### src/rtl/pulse_train_generator.sv
// Programmable pulse train generator: emits N pulses of H active / L inactive cycles
// and pushes a timestamped 128-bit report on completion, abort or restart.
module pulse_train_generator #(
  parameter int DATA_WIDTH = 16
) (
  input  logic          clk,
  input  logic          reset,
  input  logic [63:0]   cmd_in,
  input  logic          valid,
  input  logic [63:0]   counter,
  output logic          pulse_out,
  output logic          busy,
  output logic          write,
  output logic [127:0]  report_out
);

  localparam int W = DATA_WIDTH;

  localparam logic [3:0] OP_START     = 4'd1;
  localparam logic [3:0] OP_STOP      = 4'd2;
  localparam logic [3:0] OP_SET_IDLE  = 4'd3;
  localparam logic [3:0] ST_DONE      = 4'd1;
  localparam logic [3:0] ST_ABORTED   = 4'd2;
  localparam logic [3:0] ST_RESTARTED = 4'd3;

  typedef enum logic [1:0] {S_IDLE, S_HIGH, S_LOW} state_t;

  state_t         state, next_state;
  logic [W-1:0]   h_len, l_len, n_total, phase_cnt, tally;
  logic           idle_level;

  logic [3:0]     opcode;
  logic [W-1:0]   cmd_h, cmd_l, cmd_n;
  logic           cmd_start, cmd_stop, cmd_set_idle;
  logic           start_train, go_high, go_low, rpt_en;
  logic [3:0]     rpt_status;
  logic [W-1:0]   rpt_tally;
  logic           unused_cmd;

  // A programmed length of 0 behaves as a one-cycle phase.
  function automatic logic [W-1:0] min_one(input logic [W-1:0] v);
    return (v == '0) ? W'(1) : v;
  endfunction

  assign opcode       = cmd_in[63:60];
  assign cmd_h        = cmd_in[3*W-1:2*W];
  assign cmd_l        = cmd_in[2*W-1:W];
  assign cmd_n        = cmd_in[W-1:0];
  assign cmd_start    = valid && (opcode == OP_START);
  assign cmd_stop     = valid && (opcode == OP_STOP);
  assign cmd_set_idle = valid && (opcode == OP_SET_IDLE);
  assign unused_cmd   = ^cmd_in[59:0];

  always_ff @(posedge clk) begin
    if (reset) state <= S_IDLE;
    else       state <= next_state;
  end

  // Commands take priority over the phase timer in the same cycle.
  always_comb begin
    next_state  = state;
    start_train = 1'b0;
    go_high     = 1'b0;
    go_low      = 1'b0;
    rpt_en      = 1'b0;
    rpt_status  = ST_DONE;
    rpt_tally   = tally;
    if (cmd_start) begin
      if (state != S_IDLE) begin
        rpt_en     = 1'b1;
        rpt_status = ST_RESTARTED;
      end else if (cmd_n == '0) begin
        rpt_en     = 1'b1;
        rpt_tally  = '0;
      end
      if (cmd_n != '0) begin
        next_state  = S_HIGH;
        start_train = 1'b1;
      end else begin
        next_state  = S_IDLE;
      end
    end else if (cmd_stop && (state != S_IDLE)) begin
      next_state = S_IDLE;
      rpt_en     = 1'b1;
      rpt_status = ST_ABORTED;
    end else begin
      case (state)
        S_HIGH: if (phase_cnt == '0) begin
          next_state = S_LOW;
          go_low     = 1'b1;
        end
        S_LOW: if (phase_cnt == '0) begin
          if (tally < n_total) begin
            next_state = S_HIGH;
            go_high    = 1'b1;
          end else begin
            next_state = S_IDLE;
            rpt_en     = 1'b1;
          end
        end
        default: ;
      endcase
    end
  end

  always_comb begin
    busy      = (state != S_IDLE);
    pulse_out = idle_level ^ (state == S_HIGH);
  end

  always_ff @(posedge clk) begin
    if (reset) begin
      tally      <= '0;
      idle_level <= 1'b0;
      write      <= 1'b0;
      report_out <= '0;
    end else begin
      write <= rpt_en;
      if (rpt_en)
        report_out <= {counter, rpt_status, {(60-W){1'b0}}, rpt_tally};
      if (start_train)
        tally <= W'(1);
      else if (cmd_start)
        tally <= '0;
      else if (go_high)
        tally <= tally + W'(1);
      if (cmd_set_idle && (state == S_IDLE))
        idle_level <= cmd_in[0];
    end
  end

  // Phase timer counts down to zero; only meaningful while a train is active.
  always_ff @(posedge clk) begin
    if (start_train) begin
      h_len     <= min_one(cmd_h);
      l_len     <= min_one(cmd_l);
      n_total   <= cmd_n;
      phase_cnt <= min_one(cmd_h) - W'(1);
    end else if (go_low) begin
      phase_cnt <= l_len - W'(1);
    end else if (go_high) begin
      phase_cnt <= h_len - W'(1);
    end else if (state != S_IDLE) begin
      phase_cnt <= phase_cnt - W'(1);
    end
  end

endmodule

### config.mk
export PLATFORM = ihp-sg13g2
export DESIGN_NAME = pulse_train_generator
export DESIGN_NICKNAME = d
export VERILOG_FILES = /design/src/rtl/pulse_train_generator.sv
export SDC_FILE = /design/constraint.sdc
export NUM_CORES = 1
export LEC_CHECK = 0
export BUFFER_PORTS_ARGS = -buffer_cell sg13g2_buf_1
export CAP_MARGIN = 25
export CORE_MARGIN = 20
export CORE_UTILIZATION = 58
export CTS_BUF_LIST = sg13g2_buf_8
export DETAILED_ROUTE_END_ITERATION = 12
export HOLD_SLACK_MARGIN = 0.1
export PLACE_DENSITY = 0.95
export SYNTH_ARGS = -nofsm -noshare
export SYNTH_HDL_FRONTEND = slang
export SYNTH_SLANG_ARGS = --single-unit
export TNS_END_PERCENT = 5
### constraint.sdc
create_clock -name clk -period 2.8 [get_ports clk]
set_input_delay 0.28 -clock clk [delete_from_list [all_inputs] [get_ports clk]]
set_output_delay 0.28 -clock clk [all_outputs]
set_load 0.05 [all_outputs]
==> impl_metrics.ini, run 1 <==
[run_status]
violations = fanout limit
outcome = complete, but fails checks

[grt]
grt_overflow = 0
antenna_found_initial = 0
grtUsagemetal3 = 0.185
grt.busiest_layer = Metal2
grtUsagemetal2 = 0.271
grt_usage = 0.113
use_metal4 = 0.00764
grt_max_degree = 17
grt_pass1_wl_mm = 53.4
grt_pass1_vias = 7585

[timing]
setup_viol = 0
finalSetupTns_ps = 0
drv_fanout = 1
tightestPinTransition_ps = 388
hold_viol_final = 0
post-route-period-util = 0.902
fin_crit_ps = 2530
slew_headroom = 0.845
finalClockSkew_ps = 8.37
max_freq_mhz = 396
slew_viol_final = 0
rsz0062_at_grt = false

[detailed_routing]
dr.pass1.iters = 5
vias = 7518
drc = 0
drt_iter0_markers = 505
wl_per_cell_um = 26.5
viasPerCell = 5.68
metal2_length_mm = 16.9
route.metal3.wl_mm = 16.2
ant_nets = 0
wirelength_mm = 35.0
dr_wl_metal4_mm = 1.86

[die]
dieArea_um2 = 40800
core_area_um2 = 25600
num_rows = 42
fp.dieH_um = 202
pin_count = 262
dieWidth_um = 202
start_util = 0.594
nWellTaps = 0

[setup_path]
endpoint = phase_cnt[11]$_DFFE_PP_
reg2reg_depth = 11
crit_type = reg -> reg
critPathRequiredTime_ps = 2970
worst_setup_path_end_kind = flop
start_kind = flop
r2r-end = phase_cnt[11]$_DFFE_PP_
r2r-start = phase_cnt[11]$_DFFE_PP_
cp.arrival_ps = 2690
critPathMaxFanout = 8
reg2reg_slack_ps = 270
crit_start = phase_cnt[11]$_DFFE_PP_

[synth]
synth_area_leader_cell = dfrbpq_1
ys_seq_area_frac = 0.535
syn_inst = 892
synth_common_cells = dfrbpq_1, nand2_1, a21oi_1
synthTopCellsByArea = dfrbpq_1, nand2_1, mux2_1
yosysMostFrequentCell = dfrbpq_1
avgSynthCellArea_um2 = 17.0
synth-warning-count = 1
synth-seq-cells = 166
netlist.area_leader.share = 0.535
netlist_area_um2 = 15200
ys.flop_type = dfrbpq_1
synth.distinct_cells = 39

[power_and_ir_drop]
powerDensity_nw_per_um2 = 328
power_frac_clock = 0.318
switching_share = 0.189
vdd_ir_drop_max_uv = 4950
p_int_w = 0.00506
power_frac_comb = 0.099
switchingPower_w = 0.00118
p_leak_nw = 531
seq_power_share = 0.583

[final_layout]
fill_cells = 1063
drive_gt1_frac = 0.0522
area_delta_synth_final_pct = 25.0
diodes = 0
fin_nets = 1450
multiInputGateArea_um2 = 6040
regArea_um2 = 8130
final_util = 0.742

[clock_network]
path_clk_slew_ps = 30
htree_levels = 5
clockRootBuffer = buf_8
clkLatencyLatePin_ps = 300
post_cts_resized = 0
cts_tree = built
clockBufferDepth = 3
cts_made_buffers = 49
post-cts-setup-buffers = 0
hold_buffers = 0
cts_sinks = 166

[min_path]
hold_path_class = in -> reg

[place]
gp_congestion = 0.628
hpwlAfterDp_mm = 28.1
port_buffers = 203

[job]
cap_violations = 0
==> cell type report <==
class	instances	share of cell area
Clock buffer	49	0.0608
Multi-Input combinational cell	595	0.318
Tie cell	212	0.0810
Sequential cell	166	0.428
Timing Repair Buffer	269	0.103
Inverter	26	0.00783
Clock inverter	6	0.00172
==> power by group through the flow <==
stage               Clock (W)  Sequential, W  Combinational, W
global route          0.00210        0.00365          0.000674
detailed placement          0        0.00366          0.000583
CTS                   0.00200        0.00363          0.000593
finish                0.00199        0.00363          0.000615
floorplan                   0        0.00362          0.000459
global placement            0        0.00365          0.000557
==> through the flow <==
stage / cells / worst slack [ps] / hold slack, ps / power, W / instance area, um2
detailed placement: 1268 / 398 / 289 / 0.00424 / 17800
global route: 1323 / 143 / 121 / 0.00643 / 19000
CTS: 1323 / 383 / 126 / 0.00622 / 19000
finish: 1323 / 274 / 144 / 0.00624 / 19000
floorplan: 1102 / 974 / 272 / 0.00407 / 16700
global placement: 1268 / 451 / 283 / 0.00421 / 17800
==> placed cells by master (no fill, tap or decap), types with 3 or more instances in the layout <==
cell	n
nor4_1	15
nand4_1	7
nor2b_1	11
nand3_1	19
nand2_1	153
nor3_1	16
inv_1	30
nand3b_1	5
buf_8	49
dfrbpq_1	166
nor2_2	3
mux2_1	44
tiehi	166
a21o_1	25
buf_1	267
or4_1	3
a22oi_1	12
or2_1	13
tielo	46
nand2b_1	10
nor4_2	8
a221oi_1	20
nor2_1	44
a21oi_1	80
xnor2_1	25
and3_1	3
o21ai_1	47
and2_1	22
==> how the worst min path moves through the flow <==
stage / start / to / slack (ps) / cells past startpoint
5_1_grt: counter[59] / report_out[123]$_SDFFE_PP0P_ / 120 / 3
6_report: counter[42] / report_out[106]$_SDFFE_PP0P_ / 140 / 3
3_5_place_dp: report_out[123]$_SDFFE_PP0P_ / report_out[123]$_SDFFE_PP0P_ / 290 / 2
3_3_place_gp: report_out[115]$_SDFFE_PP0P_ / report_out[115]$_SDFFE_PP0P_ / 280 / 2
2_1_floorplan: phase_cnt[4]$_DFFE_PP_ / phase_cnt[4]$_DFFE_PP_ / 270 / 2
4_1_cts: counter[42] / report_out[106]$_SDFFE_PP0P_ / 130 / 3
==> layer usage <==
metal,up-vias,share of wire
Metal4,10,0.053
Metal5,-,0.0032
Metal1,3791,-
Metal3,283,0.46
Metal2,3434,0.48
==> critical path, stage by stage (launching register included) <==
cell and delay [ps]:
dfrbpq_1 180, nor4_1 360, nand4_1 410, nor4_2 380, buf_1 240, a221oi_1 110
or2_1 130, o21ai_1 110, or4_1 180, nor3_1 60, xnor2_1 120, o21ai_1 110
==> cell families after synthesis <==
group	after synthesis	synth area share
simple gates	339	0.194
compound gates	185	0.125
flops	166	0.535
buf+inv	129	0.0666
mux	44	0.0525
xor+xnor	27	0.0258
other cells	2	0.000955
==> flip-flops by register name, indices dropped and copies added, names as in the netlist, 2 cells and up <==
register    count
tally          16
phase_cnt      16
report_out     82
h_len          16
state           2
l_len          16
n_total        16
Power figures use the tool's default switching activity.
==> run 2: changes to the inputs <==
Settings changed: MAX_ROUTING_LAYER set to Metal4.
==> run 2 against run 1 <==
The run still ends with fanout limit unresolved. Sequential share of layout area is the same. First-iteration DRC count down 9.5%. Non-clock buffer count did not move. Global-route usage increased by 4.4 points. Clock power barely moved. Sequential power is essentially flat. Final cell count stayed put. Critical path depth stayed put. Die area did not move. Flip-flop and latch count stayed put. Setup slack better by 110 ps. Register-to-register slack better by 110 ps. Highest routed layer is now Metal4.
==> impl_metrics.ini, run 2 (synthesis results as in run 1) <==
[run_status]
outcome = complete, but fails checks
violations = fanout limit

[timing]
drv_fanout = 1
max_freq_mhz = 413
slew_viol_final = 0
setup_viol = 0
tightestPinTransition_ps = 386
post-route-period-util = 0.864
rsz0062_at_grt = false
fin_crit_ps = 2420
fin_hold_ws_ps = 143
hold_viol_final = 0
slew_headroom = 0.846
finalClockSkew_ps = 8.45
finalSetupTns_ps = 0

[power_and_ir_drop]
switchingPower_w = 0.00117
vdd_ir_drop_max_uv = 4940
power_frac_clock = 0.318
switching_share = 0.188
seq_power_share = 0.584
powerDensity_nw_per_um2 = 328
p_int_w = 0.00506
p_leak_nw = 531
power_frac_comb = 0.098

[detailed_routing]
wl_per_cell_um = 26.5
top_layer = Metal4
viasPerCell = 5.69
drc = 0
vias = 7533
ant_nets = 0
dr_wl_metal4_mm = 1.87
drt_iter0_markers = 457
route.metal3.wl_mm = 16.2
dr.pass1.iters = 4
metal2_length_mm = 16.9
wirelength_mm = 35.0

[grt]
grt_pass1_vias = 7646
grt_pass1_wl_mm = 53.6
antenna_found_initial = 0
grt_overflow = 0
grt_usage = 0.157
grt_max_degree = 17

[clock_network]
cts_made_buffers = 49
post_cts_resized = 0
cts_sinks = 166
clkLatencyLatePin_ps = 310
clockBufferDepth = 3
cts_tree = built
path_clk_slew_ps = 30
hold_buffers = 0
post-cts-setup-buffers = 0
htree_levels = 5
clockRootBuffer = buf_8

[die]
num_rows = 42
core_area_um2 = 25600
pin_count = 262
dieWidth_um = 202
dieArea_um2 = 40800
nWellTaps = 0
start_util = 0.594
fp.dieH_um = 202

[setup_path]
cpMaxStageDelayCell = nand4_1
r2r-end = phase_cnt[11]$_DFFE_PP_
cp.arrival_ps = 2590
reg2reg_depth = 11
crit_start = phase_cnt[9]$_DFFE_PP_
crit_top_cell = o21ai_1
r2r-start = phase_cnt[9]$_DFFE_PP_
reg2reg_slack_ps = 380
crit_buf_inv = 1
start_kind = flop
worst_setup_path_end_kind = flop
crit_chain = nor4_1, nand4_1, nor4_2, buf_1, a221oi_1, or2_1, o21ai_1, or4_1, nor3_1, xnor2_1, o21ai_1
critPathMaxFanout = 8
critPathMaxStageDelay_ps = 380
endpoint = phase_cnt[11]$_DFFE_PP_
worst-path-stages = 11
critPathRequiredTime_ps = 2970
crit_type = reg -> reg
cp_top_family = simple AND/OR/NAND/NOR gates

[place]
hpwlAfterDp_mm = 28.1
gp_congestion = 0.791
port_buffers = 203

[final_layout]
largest_reg_flops = 82
regArea_um2 = 8130
mostFrequentLayoutCell = buf_1
final_util = 0.742
fill_cells = 1063
diodes = 0
fin_nets = 1450
final_cell_mix = buf_1, dfrbpq_1, tiehi
drive_gt1_frac = 0.0522
multiInputGateArea_um2 = 6040
top_register = report_out
area_delta_synth_final_pct = 25.0

[min_path]
hold_path_class = in -> reg

[job]
cap_violations = 0
run 2: cell counts in the layout (fill, tap and decap cells not counted):
Identical to the previous run, type by type.
run 2: power by group through the flow:
stage               sequential (W)  combinational (W)  clock, W
floorplan                  0.00362           0.000459         0
finish                     0.00363           0.000610   0.00198
global placement           0.00365           0.000557         0
CTS                        0.00363           0.000593   0.00200
global route               0.00365           0.000674   0.00210
detailed placement         0.00366           0.000583         0
run 2: cell type report:
type	instances	area share
Sequential cell	166	0.428
Clock buffer	49	0.0608
Multi-Input combinational cell	595	0.318
Tie cell	212	0.0810
Inverter	26	0.00783
Timing Repair Buffer	269	0.103
Clock inverter	6	0.00172
run 2: tightest hold or removal path, cell delays in order:
cell	delay (ps)
buf_1	50
nand2_1	30
a21oi_1	50
run 2: how the worst min path moves through the flow:
stage / startpoint / to / cells after the start
finish: counter[42] / report_out[106]$_SDFFE_PP0P_ / 3
detailed placement: report_out[123]$_SDFFE_PP0P_ / report_out[123]$_SDFFE_PP0P_ / 2
global placement: report_out[115]$_SDFFE_PP0P_ / report_out[115]$_SDFFE_PP0P_ / 2
floorplan: phase_cnt[4]$_DFFE_PP_ / phase_cnt[4]$_DFFE_PP_ / 2
CTS: counter[42] / report_out[106]$_SDFFE_PP0P_ / 3
global route: counter[59] / report_out[123]$_SDFFE_PP0P_ / 3
run 2: per-stage QoR:
step | instances | setup slack [ps] | instance area, um2 | power [W]
floorplan | 1102 | 974 | 16700 | 0.00407
global route | 1323 | 147 | 19000 | 0.00643
detailed placement | 1268 | 398 | 17800 | 0.00424
global placement | 1268 | 451 | 17800 | 0.00421
CTS | 1323 | 383 | 19000 | 0.00622
finish | 1323 | 380 | 19000 | 0.00623
run 2: routing by layer:
metal	vias to the layer above	track usage
Metal1	3783	-
Metal4	0	0.00893
Metal2	3462	0.271
Metal5	-	-
Metal3	288	0.184
==> run 3: changes to the inputs <==
Settings changed: BUFFER_PORTS_ARGS -buffer_cell sg13g2_buf_1 to unset, CORE_UTILIZATION 58 to 60, DONT_BUFFER_PORTS set to 1, PLACE_DENSITY 0.95 to 0.86.
==> run 3 against run 2 <==
The flow still finishes with violations (fanout limit). Combinational power up 6.9%. Setup slack worse by 180 ps. Highest routed layer unchanged. Hold slack worse by 80 ps. Critical path type unchanged. Sequential power about the same. Sequential share of layout area down 1.1 points. Critical endpoint is now report_out[102]$_SDFFE_PP0P_. Non-clock buffer count down 84. Total power up 1.3%.
==> impl_metrics.ini, run 3 (synthesis results as in run 1) <==
[setup_path]
cpMaxStageDelayCell = dlygate4sd3_1
cp_top_family = compound AO/OA/AOI/OAI gates
r2r-end = report_out[102]$_SDFFE_PP0P_
crit_buf_inv = 3
cp.arrival_ps = 2780
crit_top_cell = a221oi_1
critPathRequiredTime_ps = 2980
crit_type = reg -> reg
start_kind = flop
reg2reg_slack_ps = 200
crit_chain = nand2b_1, a221oi_1, o21ai_1, a221oi_1, a221oi_1, nor2_1, or2_1, a21o_1, buf_1, buf_1, nand2_1, a21oi_1, dlygate4sd3_1
crit_start = tally[11]$_SDFFE_PP0P_
endpoint = report_out[102]$_SDFFE_PP0P_
worst-path-stages = 13
critPathMaxStageDelay_ps = 400
critPathMaxFanout = 8
reg2reg_depth = 13
worst_setup_path_end_kind = flop
r2r-start = tally[11]$_SDFFE_PP0P_

[final_layout]
drive_gt1_frac = 0.0565
area_delta_synth_final_pct = 28.4
fin_nets = 1366
diodes = 0
largest_reg_flops = 82
top_register = report_out
fin_area_um2 = 19500
final_cell_mix = dfrbpq_1, tiehi, nand2_1
instances_no_fill = 1239

[timing]
rsz0062_at_grt = false
finalClockSkew_ps = 7.51
fin_crit_ps = 2600
finalSetupTns_ps = 0
setup_viol = 0
max_freq_mhz = 385
tightestPinTransition_ps = 545
post-route-period-util = 0.928
slew_viol_final = 0
slew_headroom = 0.782
hold_viol_final = 0
drv_fanout = 1

[clock_network]
clkLatencyLatePin_ps = 300
clockRootBuffer = buf_8
post_cts_resized = 0
clockBufferDepth = 3
path_clk_slew_ps = 30
cts_sinks = 166
cts_tree = built
htree_levels = 5
cts_made_buffers = 49

[grt]
antenna_found_initial = 0
grt_overflow = 0
grt_pass1_wl_mm = 57.8
grt_pass1_vias = 7553
grt_usage = 0.179
grt_max_degree = 54

[place]
port_buffers = 0
place_inst = 1056
gp_congestion = 0.712
hpwlAfterDp_mm = 25.7
placed_cell_area_um2 = 16300

[detailed_routing]
dr.pass1.iters = 5
ant_nets = 0
vias = 7672
wirelength_mm = 39.0
viasPerCell = 6.19
drc = 0
wl_per_cell_um = 31.5
drt_iter0_markers = 652

[min_path]
whs_path_depth = 1
hold_path_class = in -> reg
holdCritStartpoint = reset

[run_status]
violations = fanout limit
outcome = complete, but fails checks

[die]
pin_count = 262
fp.dieH_um = 199
dieWidth_um = 199
dieArea_um2 = 39700
num_rows = 41
nWellTaps = 0
core_area_um2 = 24600
start_util = 0.617

[power_and_ir_drop]
vdd_ir_drop_max_uv = 2640
power_w = 0.00631
powerDensity_nw_per_um2 = 323
p_leak_nw = 477

[job]
cap_violations = 0
-- run 3: through the flow --
step           hold slack, ps  worst slack [ps]   util
6_report                 63.3               202  0.793
5_1_grt                   101              40.4  0.793
4_1_cts                   100               228  0.787
3_5_place_dp              303               385  0.661
3_3_place_gp              292               441  0.661
2_1_floorplan             272               974      -
-- run 3: layout make-up --
type                            count  area [um2]
Inverter                           26         149
Timing Repair Buffer              185        2470
Clock buffer                       49        1160
Clock inverter                      6        32.7
Tie cell                          212        1540
Sequential cell                   166        8130
Fill cell                         873        5110
Multi-Input combinational cell    595        6040
-- run 3: what timing repair did --
item                       4_1_cts  5_1_grt
hold endpoints to repair       112        5
hold buffers                   118        5
setup endpoints to repair        0        6
setup buffers                    0        2
-- run 3: how the worst min path moves through the flow --
stage / endpoint / slack, ps
6_report: report_out[117]$_SDFFE_PP0P_ / 60
5_1_grt: report_out[123]$_SDFFE_PP0P_ / 100
4_1_cts: report_out[79]$_SDFFE_PP0P_ / 100
3_5_place_dp: phase_cnt[11]$_DFFE_PP_ / 300
3_3_place_gp: phase_cnt[9]$_DFFE_PP_ / 290
2_1_floorplan: phase_cnt[4]$_DFFE_PP_ / 270
-- run 3: metal layers --
metal	global-route usage	vias to the layer above	routed length, um
Metal4	0.00632	0	2190
Metal2	0.318	3663	18700
Metal5	-	-	0
Metal3	0.205	390	18000
Metal1	-	3619	-
-- run 3: power breakdown --
part	switching, W	total [W]	internal (W)
Sequential	0.000118	0.00364	0.00352
Combinational	0.000348	0.000652	0.000304
Clock	0.000730	0.00202	0.00129
